## config.mk

```make
export PLATFORM = ihp-sg13g2
export DESIGN_NAME = aixh_mxc_bwd_collector
export DESIGN_NICKNAME = d
export VERILOG_FILES = /design/src/rtl/aixh_mxc_bwd_collector.sv
export SDC_FILE = /design/constraint.sdc
export NUM_CORES = 1
export LEC_CHECK = 0
export BUFFER_PORTS_ARGS = -buffer_cell sg13g2_buf_2
export CAP_MARGIN = 20
export CORE_AREA = 20 20 407 448
export DETAILED_ROUTE_END_ITERATION = 8
export DIE_AREA = 0 0 427 468
export PLACE_DENSITY = 0.57
export SYNTH_ARGS = -nofsm -noshare
export SYNTH_HDL_FRONTEND = slang
export SYNTH_SLANG_ARGS = --single-unit
```

## constraint.sdc

```tcl
create_clock -name aixh_core_clk2x -period 1.72 [get_ports aixh_core_clk2x]
set_input_delay 0.086 -clock aixh_core_clk2x [delete_from_list [all_inputs] [get_ports aixh_core_clk2x]]
set_output_delay 0.086 -clock aixh_core_clk2x [all_outputs]
set_load 0.02 [all_outputs]
```

## src/rtl/aixh_mxc_bwd_collector.sv

```systemverilog
// MxConv backward-result collector: buffers nonzero bwd beats and serializes their valid cells onto a valid/ready port.
// Optional feature: define AIXH_MXC_BWD_COLLECTOR_DROPCNT_EN for a 16-bit saturating dropped-beat counter.
module aixh_mxc_bwd_collector #(
    parameter int unsigned YCELLS      = 4,
    parameter int unsigned CELL_DWIDTH = 32,
    parameter int unsigned DEPTH       = 4
) (
    input  logic                            aixh_core_clk2x,
    input  logic                            aixh_core_rstn2x,
    input  logic [YCELLS-1:0]               i_bwd_vld,
    input  logic [YCELLS*CELL_DWIDTH-1:0]   i_bwd_dat,
    output logic                            o_res_vld,
    input  logic                            i_res_rdy,
    output logic [CELL_DWIDTH-1:0]          o_res_dat,
    output logic [$clog2(YCELLS)-1:0]       o_res_idx,
    output logic                            o_res_last,
    output logic [$clog2(DEPTH):0]          o_fifo_lvl,
    output logic                            o_ovf,
    input  logic                            i_ovf_clr
`ifdef AIXH_MXC_BWD_COLLECTOR_DROPCNT_EN
    ,
    output logic [15:0]                     o_drop_cnt
`endif
);

    localparam int unsigned IDX_W  = $clog2(YCELLS);
    localparam int unsigned PTR_W  = $clog2(DEPTH);
    localparam int unsigned LVL_W  = PTR_W + 1;
    localparam int unsigned BEAT_W = YCELLS * CELL_DWIDTH;

    typedef enum logic {
        S_IDLE  = 1'b0,
        S_DRAIN = 1'b1
    } state_t;

    state_t                  state, state_nxt;
    logic [YCELLS-1:0]       mem_mask [DEPTH];
    logic [BEAT_W-1:0]       mem_dat  [DEPTH];
    logic [PTR_W-1:0]        wptr, rptr, rptr_nxt;
    logic [YCELLS-1:0]       wmask, wmask_nxt;
    logic [LVL_W-1:0]        lvl_nxt, lvl_rem;
    logic                    any_vld, full, transfer, head_pop, push, drop;
    logic [YCELLS-1:0]       head_mask_nxt;
    logic [BEAT_W-1:0]       head_dat_nxt;
    logic                    res_vld_nxt, res_last_nxt;
    logic [IDX_W-1:0]        res_idx_nxt;
    logic [CELL_DWIDTH-1:0]  res_dat_nxt;

    function automatic logic [IDX_W-1:0] low_idx(input logic [YCELLS-1:0] m);
        low_idx = '0;
        for (int i = int'(YCELLS) - 1; i >= 0; i--) begin
            if (m[i]) low_idx = IDX_W'(i);
        end
    endfunction

    // Push/pop bookkeeping; a full FIFO still accepts when the head retires this cycle.
    always_comb begin
        any_vld  = |i_bwd_vld;
        full     = (o_fifo_lvl == LVL_W'(DEPTH));
        transfer = o_res_vld & i_res_rdy;
        head_pop = transfer & o_res_last;
        push     = any_vld & (~full | head_pop);
        drop     = any_vld & full & ~head_pop;
        lvl_rem  = o_fifo_lvl - LVL_W'(head_pop);
        lvl_nxt  = lvl_rem + LVL_W'(push);
        rptr_nxt = rptr + PTR_W'(head_pop);
    end

    // Next-cycle head entry; bypasses the incoming beat when it lands in an otherwise empty FIFO.
    always_comb begin
        head_mask_nxt = mem_mask[rptr_nxt];
        head_dat_nxt  = mem_dat[rptr_nxt];
        if (lvl_rem == '0) begin
            head_mask_nxt = i_bwd_vld;
            head_dat_nxt  = i_bwd_dat;
        end
    end

    always_ff @(posedge aixh_core_clk2x or negedge aixh_core_rstn2x) begin
        if (!aixh_core_rstn2x) state <= S_IDLE;
        else                   state <= state_nxt;
    end

    always_comb begin
        state_nxt = state;
        case (state)
            S_IDLE:  if (lvl_nxt != '0) state_nxt = S_DRAIN;
            S_DRAIN: if (head_pop && lvl_nxt == '0) state_nxt = S_IDLE;
            default: state_nxt = S_IDLE;
        endcase
    end

    // Working-mask update and next values of the registered result port.
    always_comb begin
        wmask_nxt = wmask;
        case (state)
            S_IDLE: wmask_nxt = (lvl_nxt != '0) ? head_mask_nxt : '0;
            S_DRAIN: begin
                if (head_pop)      wmask_nxt = (lvl_nxt != '0) ? head_mask_nxt : '0;
                else if (transfer) wmask_nxt = wmask & (wmask - YCELLS'(1));
            end
            default: wmask_nxt = '0;
        endcase
        res_vld_nxt  = (wmask_nxt != '0);
        res_idx_nxt  = low_idx(wmask_nxt);
        res_last_nxt = res_vld_nxt && ((wmask_nxt & (wmask_nxt - YCELLS'(1))) == '0);
        res_dat_nxt  = '0;
        for (int c = 0; c < int'(YCELLS); c++) begin
            if (res_vld_nxt && IDX_W'(c) == res_idx_nxt)
                res_dat_nxt = head_dat_nxt[c*CELL_DWIDTH +: CELL_DWIDTH];
        end
    end

    always_ff @(posedge aixh_core_clk2x) begin
        if (push) begin
            mem_mask[wptr] <= i_bwd_vld;
            mem_dat[wptr]  <= i_bwd_dat;
        end
    end

    always_ff @(posedge aixh_core_clk2x or negedge aixh_core_rstn2x) begin
        if (!aixh_core_rstn2x) begin
            wptr       <= '0;
            rptr       <= '0;
            wmask      <= '0;
            o_fifo_lvl <= '0;
            o_res_vld  <= 1'b0;
            o_res_dat  <= '0;
            o_res_idx  <= '0;
            o_res_last <= 1'b0;
        end else begin
            wptr       <= wptr + PTR_W'(push);
            rptr       <= rptr_nxt;
            wmask      <= wmask_nxt;
            o_fifo_lvl <= lvl_nxt;
            o_res_vld  <= res_vld_nxt;
            o_res_dat  <= res_dat_nxt;
            o_res_idx  <= res_idx_nxt;
            o_res_last <= res_last_nxt;
        end
    end

    // Sticky overflow; a drop outranks a same-cycle clear.
    always_ff @(posedge aixh_core_clk2x or negedge aixh_core_rstn2x) begin
        if (!aixh_core_rstn2x) o_ovf <= 1'b0;
        else if (drop)         o_ovf <= 1'b1;
        else if (i_ovf_clr)    o_ovf <= 1'b0;
    end

`ifdef AIXH_MXC_BWD_COLLECTOR_DROPCNT_EN
    always_ff @(posedge aixh_core_clk2x or negedge aixh_core_rstn2x) begin
        if (!aixh_core_rstn2x) begin
            o_drop_cnt <= '0;
        end else if (drop) begin
            if (i_ovf_clr)                   o_drop_cnt <= 16'd1;
            else if (o_drop_cnt != 16'hFFFF) o_drop_cnt <= o_drop_cnt + 16'd1;
        end else if (i_ovf_clr) begin
            o_drop_cnt <= '0;
        end
    end
`endif

endmodule

```

==> results of run 1 <==
## cell usage in the layout, fill, tap and decap left out, drive strengths merged, types with 36 or more instances in the layout
cell and instances:
a21oi 38, tiehi 528, o21ai 53, a22oi 37, or2 36, buf 642
mux4 132, dlygate4sd3 133, dfrbpq 577, mux2 625, nand3 42
## flip-flops by register name (all words and copies together), names as in the netlist
name and cells:
mem_dat 512, mem_mask 16, o_fifo_lvl 3, o_ovf 1, o_res_dat 32, o_res_idx 2
o_res_last 1, o_res_vld 1, rptr 2, state 1, wmask 4, wptr 2
## cells in the mapped netlist (2+ instances only)
cell type / number / area, um2
o21ai_1: 53 / 481
dfrbpq_1: 577 / 28300
or4_1: 2 / 29.0
buf_2: 76 / 689
buf_8: 11 / 259
mux4_1: 132 / 5030
buf_4: 32 / 464
xnor2_1: 7 / 102
buf_16: 7 / 318
a21o_1: 33 / 419
nand2_1: 16 / 116
buf_1: 158 / 1150
mux2_1: 625 / 11300
inv_1: 8 / 43.5
nor2_1: 8 / 58.1
nand3b_1: 3 / 38.1
xor2_1: 4 / 58.1
a22oi_1: 37 / 401
nand4_1: 4 / 43.5
or2_1: 35 / 318
nand3_1: 42 / 381
and2_1: 6 / 54.4
nor2b_1: 3 / 27.2
nor3_1: 6 / 54.4
a21oi_1: 38 / 345
## what timing repair did
item | CTS | global route
gates resized for setup | 42 | 21
hold buffers | 132 | 1
endpoints found under the hold margin | 518 | 1
setup buffers | 16 | 6
setup endpoints to repair | 36 | 228
pin swaps | 21 | 21
## how the worst max path moves through the flow
stage	end	cells after the start	startpoint	slack [ns]
floorplan	o_res_dat[11]	11	o_res_last	-0.01
global placement	o_res_dat[9]	8	o_res_last	-0.34
detailed placement	o_res_dat[9]	8	o_res_last	-0.33
CTS	o_res_dat[22]	14	o_res_vld	-0.21
global route	o_res_dat[5]	13	o_res_vld	-0.32
finish	o_res_dat[18]	13	o_res_vld	-0.22
## worst max-delay path: stages (launching register included)
cell      delay (ns)
dfrbpq_1        0.18
buf_2           0.09
nand3_1         0.11
xnor2_1         0.18
buf_8           0.15
mux2_1          0.18
a22oi_1         0.08
a22oi_1         0.13
buf_8           0.14
nand2b_2        0.12
nor3_2          0.11
buf_8           0.14
buf_16          0.09
a21o_1          0.12
## power by group
part | switching [mW] | internal [mW] | total [mW]
logic | 7.35 | 12.2 | 19.6
registers | 2.38 | 27.5 | 29.9
clock network | 4.24 | 8.27 | 12.5
## layout make-up
| type | instances | area, um2 |
|---|---|---|
| Clock inverter | 1 | 7.26 |
| Fill cell | 9533 | 98000 |
| Sequential cell | 577 | 28300 |
| Clock buffer | 98 | 4450 |
| Inverter | 9 | 61.7 |
| Timing Repair Buffer | 677 | 9530 |
| Multi-Input combinational cell | 1060 | 19500 |
| Tie cell | 528 | 3830 |
| Antenna cell | 2 | 10.9 |
## cells by family after synthesis
group,Yosys count
AOI/OAI and AO/OA,161
DFF,577
and+or+nand+nor,131
other,1
muxes,757
xor gates and xnor gates,11
buffers and inverters,293
## routing by layer
metal | part of all wire | global-route usage
Metal5 | 0.00068 | 0
Metal4 | 0.014 | 0.000701
Metal3 | 0.42 | 0.113
Metal2 | 0.57 | 0.192
## through the flow
stage	area, um2	std cells	util
2_1_floorplan	54400	2458	-
3_3_place_gp	58400	2700	0.357
3_5_place_dp	58400	2700	0.357
4_1_cts	65400	2945	0.400
5_1_grt	65600	2952	0.401
6_report	65600	2952	0.401
==> results.md, run 1 <==
- Outcome: finished, violations left
- Failing checks: fanout limit, setup timing
- Yosys cell types: 33
- Min Clock Period, post-route: 1.94 ns
- H-tree Lvls: 4
- Drt first-iter violations: 747
- Port-buffer cells: 175
- Worst Hold Depth: 3
- Detail Placement HPWL: 90700 um
- Worst Hold Class: input port to register
- Mux contribution to synthesized area: 0.324
- Row count: 112
- Wire per inst: 39.4 um
- Simple-Gate Fraction of Synth Area: 0.0238
- Reg2reg start: o_res_vld
- Rel. slew slack: 0.883
- Required @ worst endpoint: 1.93 ns
- Final clock skew: 0.0175 ns
- Vias per cell: 6.02
- Cell leakage power: 6700 nW
- Initial antenna violation count: 10
- Via count: 17800
- VDD IR max: 9610 uV
- Cell area after synthesis: 50600 um2
- CTS tree: built
- Yosys warns: 1
- Vias in the first global route: 19800
- Antenna Nets Post-Route: 0
- Final setup fails: 33
- Metal4 WL: 1590 um
- Seq/Total Area, Yosys: 0.559
- Min Hold Slack: 0.139 ns
- Post-Syn Area per Cell: 26.2 um2
- Final Hold Fails: 0
- Register bit total from synthesis: 577
- PD cells: 945 nW/um2
- Worst setup margin: -0.223 ns
- IO Count: 176
- Max frequency: 0.515 GHz
- RSZ-0062 raised after global routing: true
- Routed Metal3 length: 48400 um
- Clock sink total: 577
- Crit path max fanout: 8
- End of the worst register-to-register path: o_res_dat[18]
- Post-synthesis xor/xnor area fraction: 0.00316
- Clk buf depth: 3
- Clock slew at reported path FFs: 0.03 ns
- TritonCTS Buffers: 90
- GPL Wtd Cong: 0.485
- Max-cap violations: 0
- GR Util All Layers: 0.0746
- Post-synthesis compound-gate area fraction: 0.0325
- Later-pin clock latency in the skew report: 0.35 ns
- Synthesis-to-finish area growth: 29.7%
- Gr ovfl total: 0
- Max-fanout violation count: 1
- Worst Hold End: mem_mask[3][3]
- Critical Path AT: 2.16 ns
- Largest family of logic cells by synthesized area: multiplexers
- DRC errors left: 0
- HP Start: i_bwd_vld[3]
- Metal2 wire length: 66300 um
- CP Capture Type: register
- Core area: 164000 um2
- Pin count of the biggest net entering global routing: 17
- Pre-CTS setup slack: -0.330 ns
- Layout cell share with drive strength beyond 1: 0.184
- Slew Limit Fails: 0
- Layout Nets: 3079
- Critical path startpoint category: register
- Die W: 427 um
- R2r setup slk: -0.22 ns
- CP Class: register to register
- Top_reg_cell synth: dfrbpq_1
- Die ar.: 200000 um2
- First-pass GRT wire length: 168000 um
- Drt pass-1 iters: 4
- Initial Util: 0.309
- Worst-Margin Slew: 0.294 ns
- Total Routed Length: 116000 um
- Final total power: 62.0 mW
- Post-Synthesis Cells: 1931
- Fin Setup TNS: -6.16 ns
- Root Driver: buf_16
- Chip Height: 468 um
- Tap Count: 0
- Worst r2r path cells: 13
- Final worst-path cycle share: 1.13
No activity file was read; power rests on OpenSTA's default activity.
==> run 2, diff against run 1 <==
Settings changed: CORE_AREA 20 20 407 448 to 18 18 405 446, DIE_AREA 0 0 427 468 to 0 0 423 464.
==> run 2 against run 1 <==
  * The flow still finishes with violations (fanout limit, setup timing)
  * Design area fell by 0.95%
  * Clock power barely moved
  * Cell count fell by 0.85%
  * Fmax rose by 4.4%
  * Power fell by 0.99%
  * Non-clock buffer count fell by 23
  * Clock skew rose by 0.0015 ns
  * Die area fell by 1.8%
  * Sequential share of layout area rose by 0.41 points
  * Routed wire length fell by 1.3%
  * Register-to-register slack improved by 0.08 ns
  * Combinational power fell by 3%
  * Largest cell class unchanged
==> results.md, run 2 (synthesized netlist as in run 1, its figures left out) <==
- Outcome: finished, violations left
- Failing checks: fanout limit, setup timing
- Worst setup margin: -0.141 ns (+0.0816 ns)
- Worst Hold Class: input port to asynchronous set/reset pin
- Slew Limit Fails: 0 (unchanged)
- Final clock skew: 0.0190 ns (+0.00147 ns)
- Later-pin clock latency in the skew report: 0.35 ns (about the same)
- Critical path buffers and inverters: 7 (+2)
- Cell leakage power: 6720 nW (+0.27%)
- Die W: 423 um (-0.94%)
- Routed Metal3 length: 47900 um (-1.2%)
- Clock slew at reported path FFs: 0.02 ns (about the same)
- Max-fanout violation count: 1 (unchanged)
- Layout cell share with drive strength beyond 1: 0.181 (-0.00266)
- Worst-Margin Slew: 0.398 ns (+0.104 ns)
- GPL Wtd Cong: 0.482 (-0.58%)
- Top reg by flops: mem_dat
- Rel. slew slack: 0.841 (-0.0415)
- H-tree Lvls: 4 (unchanged)
- Crit-path max cell delay: 0.19 ns (about the same)
- CP Capture Type: register
- N_diodes: 0 (-2)
- VDD IR max: 14600 uV (+52%)
- Metal2 wire length: 65700 um (-0.89%)
- Min Clock Period, post-route: 1.86 ns (-0.0816 ns)
- Max frequency: 0.537 GHz (+4.4%)
- Row count: 112 (unchanged)
- Sw Pwr: 14.1 mW (+0.89%)
- Pin count of the biggest net entering global routing: 17 (unchanged)
- Vias per cell: 5.97 (-0.92%)
- Die ar.: 196000 um2 (-1.8%)
- DRC errors left: 0 (unchanged)
- Root Driver: buf_16
- Required @ worst endpoint: 1.94 ns (about the same)
- Vias in the first global route: 19600 (-0.74%)
- Initial Util: 0.309 (unchanged)
- Drt pass-1 iters: 5 (+1)
- Antenna Nets Post-Route: 0 (unchanged)
- First-pass GRT wire length: 165000 um (-1.6%)
- R2r setup slk: -0.14 ns (+0.08 ns)
- Initial antenna violation count: 5 (-5)
- Flop pwr share: 0.489 (+0.006)
- Net Sw Frac: 0.230 (+0.00428)
- Clock share of power: 0.203 (about the same)
- Critical path startpoint category: register
- Cell mode on critical path: buf_8
- PD cells: 945 nW/um2 (about the same)
- Metal4 WL: 1200 um (-25%)
- Clock sink total: 577 (unchanged)
- Critical path cell sequence: nand3_1 > xnor2_1 > buf_8 > buf_8 > mux2_1 > a22oi_1 > a22oi_1 > buf_8 > buf_8 > buf_16 > buf_8 > nand3_1 > a22oi_1 > buf_8 > a21o_1
- CTS tree: built
- Core area: 164000 um2 (unchanged)
- GR Util All Layers: 0.0750 (+0.000441)
- Top Registers: mem_dat x512, o_res_dat x32, mem_mask x16
- Port-buffer cells: 175 (unchanged)
- Layout Nets: 3056 (-0.75%)
- Total Routed Length: 115000 um (-1.3%)
- Synthesis-to-finish area growth: 28.5%
- Layout fillers: 9585 (+0.55%)
- Clk buf depth: 3 (unchanged)
- Tap Count: 0 (unchanged)
- Crit path max fanout: 7 (-1)
- IO Count: 176 (unchanged)
- Detail Placement HPWL: 90300 um (-0.43%)
- Chip Height: 464 um (-0.85%)
- RSZ-0062 raised after global routing: true
- Gr ovfl total: 0 (unchanged)
- Final setup fails: 33 (unchanged)
- Drt first-iter violations: 756 (+1.2%)
- Wire per inst: 39.2 um (-0.50%)
- Final worst-path cycle share: 1.08 (-0.0474)
- CP Class: register to register
- Most common cell after layout, fill and taps aside: mux2_1
- CP top delay family: buffers and inverters
- Final total power: 61.4 mW (-0.99%)
- Max-cap violations: 0 (unchanged)
- Critical Path AT: 2.08 ns (-0.08 ns)
- Most frequent cells in the layout: 616 x mux2_1, 575 x dfrbpq_1, 528 x tiehi
- Placed cell area: 58000 um2 (-0.70%)
- TritonCTS Buffers: 90 (unchanged)
- Pint: 47.3 mW (-1.5%)
- Largest register FFs: 512 (unchanged)
- Comb power frac: 0.309 (-0.006)
- Via count: 17500 (-1.8%)
- Final Hold Fails: 0 (unchanged)
- Slowest-stage cell, CP: dfrbpq_2
- Fin Setup TNS: -3.86 ns (+2.31 ns)
- Design area: 65000 um2 (-0.95%)
run 2: stage by stage:
step	hold slack [ns]	std cells	worst slack (ns)	utilization
after floorplan	0.167	2458	-0.0123	-
after global placement	0.232	2683	-0.300	0.354
after detailed placement	0.234	2683	-0.286	0.354
after CTS	0.00610	2916	-0.175	0.396
after global routing	0.0117	2927	-0.296	0.397
final	0.0388	2927	-0.141	0.397
run 2: final cells by class:
class	count	area (um2)	share of cell area
Clock buffer	98	4420	0.0681
Clock inverter	1	10.9	0.000167
Inverter	9	63.5	0.000977
Multi-Input combinational cell	1060	19500	0.299
Sequential cell	577	28300	0.435
Tie cell	528	3830	0.0590
Timing Repair Buffer	654	8940	0.138
run 2: worst paths after layout:
kind / startpoint / end / depth (start not counted)
max in group asynchronous: aixh_core_rstn2x / o_res_dat[31] / 3
min in group aixh_core_clk2x: i_bwd_vld[1] / mem_mask[0][1] / 3
worst min register to register: mem_mask[3][1] / mem_mask[3][1] / 2
worst min-delay path: aixh_core_rstn2x / o_fifo_lvl[1] / 1
worst max-delay path: o_res_vld / o_res_dat[7] / 15
worst max register to register: o_res_vld / o_res_dat[7] / 15
run 2: repair_timing:
action                                 CTS  global route
gates cloned                             0             0
gates resized for setup                 42            32
hold buffers                           130             0
pin swaps                               19            19
setup endpoints to repair               33           301
setup buffers                           13            12
endpoints found under the hold margin  513             0
run 2: power groups by stage:
stage | Clock (mW) | Combinational, mW | Sequential, mW
2_1_floorplan | 0 | 12.6 | 29.2
3_3_place_gp | 0 | 18.5 | 29.9
3_5_place_dp | 0 | 18.6 | 30.2
4_1_cts | 12.6 | 19.0 | 30.1
5_1_grt | 13.0 | 20.3 | 30.5
6_report | 12.4 | 19.0 | 30.0
run 2: worst reg2reg max path: cells and delay by family (launching register included):
kind | cells | stage delay, ns
XOR/XNOR | 1 | 0.16
AO/OA/AOI/OAI | 4 | 0.39
AND/OR/NAND/NOR | 2 | 0.17
buffers and inverters | 7 | 0.65
flip-flops | 1 | 0.19
multiplexers | 1 | 0.18
run 2: per-layer routing:
metal,part of all wire,vias up,track usage
Metal4,0.010,10,0
Metal1,-,9041,-
Metal3,0.42,200,0.115
Metal5,0.00075,-,0
Metal2,0.57,8220,0.192
==> run 3, diff against run 2 <==
Settings changed: CELL_PAD_IN_SITES_DETAIL_PLACEMENT set to 0, CELL_PAD_IN_SITES_GLOBAL_PLACEMENT set to 1, PLACE_DENSITY 0.57 to 0.63.
==> run 3 against run 2 <==
  * Count of clock-buffer cells in the layout did not move
  * Register-to-register slack got worse by 0.07 ns
  * The run still ends with fanout limit, setup timing unresolved
  * Highest routed layer unchanged
  * Routed wire length fell by 0.94%
  * Sequential power barely moved
  * Critical path depth fell by 1
  * Power rose by 0.24%
  * Critical path type unchanged
==> results.md, run 3 (synthesized netlist as in run 1, its figures left out) <==
- Worst-Margin Slew: 0.345 ns (-0.0530 ns)
- CP Class: register to register
- CP Capture Type: register
- Antenna Nets Post-Route: 0 (unchanged)
- IO Count: 176 (unchanged)
- GRT Max-Usage Layer: Metal2
- Wire per inst: 38.4 um (-2.1%)
- Crit path max fanout: 8 (+1)
- Cell mode on critical path: buf_8
- Critical path cell sequence: buf_2 > nand3_1 > buf_8 > xnor2_1 > buf_8 > mux2_1 > a22oi_1 > a22oi_1 > buf_8 > nand2b_2 > nor3_2 > buf_8 > buf_16 > a21o_1
- Critical Path AT: 2.16 ns (+0.08 ns)
- Max-cap violations: 0 (unchanged)
- TritonCTS Buffers: 90 (unchanged)
- Critical path startpoint category: register
- Max-fanout violation count: 1 (unchanged)
- Initial Util: 0.309 (unchanged)
- Synthesis-to-finish area growth: 30.9%
- Final setup fails: 34 (+3.0%)
- GRT Metal2 Usage: 0.182 (-0.00949)
- GPL Wtd Cong: 0.475 (-1.4%)
- Metal4 global-route usage: 0.000231 (+0.000231)
- Rel. slew slack: 0.862 (+0.0211)
- Worst setup margin: -0.211 ns (-0.0702 ns)
- Failing checks: fanout limit, setup timing
- Worst Hold Class: input port to register
- GR Util All Layers: 0.0748 (-0.000270)
- Vias in the first global route: 19800 (+1.1%)
- Cell leakage power: 6660 nW (-0.86%)
- Non-filler instance count after layout: 2963 (+1.2%)
- Fin Setup TNS: -6.39 ns (-2.53 ns)
- Final Hold Fails: 0 (unchanged)
- Largest register FFs: 512 (unchanged)
- Clock slew at reported path FFs: 0.02 ns (about the same)
- Row count: 112 (unchanged)
- Clk buf depth: 3 (unchanged)
- VDD IR max: 10000 uV (-31%)
- Critical path buffers and inverters: 6 (-1)
- First-pass GRT wire length: 165000 um (about the same)
- Final worst-path cycle share: 1.12 (+0.0408)
- Via count: 17500 (+0.15%)
- DP Cell Count: 2679 (-0.15%)
- Layout Nets: 3087 (+1.0%)
- GR Util Metal3: 0.122 (+0.00655)
- CP top delay family: buffers and inverters
- Final total power: 61.5 mW (+0.24%)
- Most common cell after layout, fill and taps aside: mux2_1
- Chip Height: 464 um (unchanged)
- Die ar.: 196000 um2 (unchanged)
- Top Registers: mem_dat x512, o_res_dat x32, mem_mask x16
- Design area: 66200 um2 (+1.9%)
- Layout cell share with drive strength beyond 1: 0.196 (+0.0147)
- Min Hold Slack: 0.161 ns (+0.122 ns)
- RSZ-0062 raised after global routing: true
- Top reg by flops: mem_dat
- Tap Count: 0 (unchanged)
- Min Clock Period, post-route: 1.93 ns (+0.0702 ns)
- Slew Limit Fails: 0 (unchanged)
- Pin count of the biggest net entering global routing: 17 (unchanged)
- Detail Placement HPWL: 88200 um (-2.3%)
- Later-pin clock latency in the skew report: 0.34 ns (about the same)
- Slowest-stage cell, CP: dfrbpq_1
- Die W: 423 um (unchanged)
- CTS tree: built
- Root Driver: buf_16
- Most frequent cells in the layout: 617 x mux2_1, 576 x dfrbpq_1, 528 x tiehi
- Gr ovfl total: 0 (unchanged)
- DRC errors left: 0 (unchanged)
- Vias per cell: 5.91 (-1.1%)
- Outcome: finished, violations left
- Crit-path max cell delay: 0.18 ns (about the same)
- Clock sink total: 577 (unchanged)
- Initial antenna violation count: 15 (+10)
- Total Routed Length: 114000 um (-0.94%)
- Core area: 164000 um2 (unchanged)
- Required @ worst endpoint: 1.95 ns (about the same)
- Placed cell area: 57900 um2 (about the same)
- Drt first-iter violations: 730 (-3.4%)
- Drt pass-1 iters: 4 (-1)
- Port-buffer cells: 175 (unchanged)
- Final clock skew: 0.00858 ns (-0.0104 ns)
- PD cells: 930 nW/um2 (-1.6%)
- Max frequency: 0.518 GHz (-3.6%)
- H-tree Lvls: 4 (unchanged)
[run 3: layer usage]
metal | vias up | part of all wire | wire length, um
Metal5 | - | 0.0011 | 129
Metal2 | 8222 | 0.55 | 62700
Metal4 | 18 | 0.0067 | 760
Metal1 | 9123 | - | -
Metal3 | 135 | 0.44 | 50100
[run 3: final timing paths]
| check | slack, ns | endpoint | start | cells after the start |
|---|---|---|---|---|
| worst max register to register | -0.21 | o_res_dat[11] | o_res_vld | 14 |
| min in group asynchronous | 0.36 | o_res_vld | aixh_core_rstn2x | 2 |
| worst min register to register | 0.30 | mem_mask[3][2] | mem_mask[3][2] | 2 |
| worst max-delay path | -0.21 | o_res_dat[11] | o_res_vld | 14 |
| worst min-delay path | 0.16 | o_fifo_lvl[2] | i_bwd_vld[0] | 6 |
| max in group asynchronous | 0.84 | o_fifo_lvl[2] | aixh_core_rstn2x | 4 |
[run 3: report_power, final]
group	switching, mW	internal, mW
clock	4.24	8.23
combinational	7.08	12.1
sequential	2.30	27.5
[run 3: per-stage QoR]
step	setup WS, ns	utilization
after floorplan	-0.0123	-
after global placement	-0.292	0.354
after detailed placement	-0.306	0.354
after CTS	-0.206	0.400
after global routing	-0.321	0.405
final	-0.211	0.405
[run 3: repair_timing]
action,CTS,global route
gates resized for setup,80,78
hold buffers,134,0
setup endpoints to repair,128,356
pin swaps,30,49
setup buffers,25,29
endpoints found under the hold margin,537,0
[run 3: final cells by class]
| class | count | area (um2) |
|---|---|---|
| clock inverters | 1 | 10.9 |
| clock buffers | 98 | 4420 |
| repair buffers | 685 | 10000 |
| tie cells | 528 | 3830 |
| fillers | 9559 | 97400 |
| inverters | 9 | 81.6 |
| diodes | 5 | 27.2 |
| flip-flops and latches | 577 | 28300 |
| multi-input cells | 1060 | 19500 |
[run 3: worst register-to-register path, stage by stage, from the launching register on]
cell,delay [ns]
dfrbpq_1,0.18
buf_2,0.08
nand3_1,0.10
buf_8,0.11
xnor2_1,0.13
buf_8,0.16
mux2_1,0.18
a22oi_1,0.07
a22oi_1,0.10
buf_8,0.12
nand2b_2,0.12
nor3_2,0.12
buf_8,0.14
buf_16,0.10
a21o_1,0.10
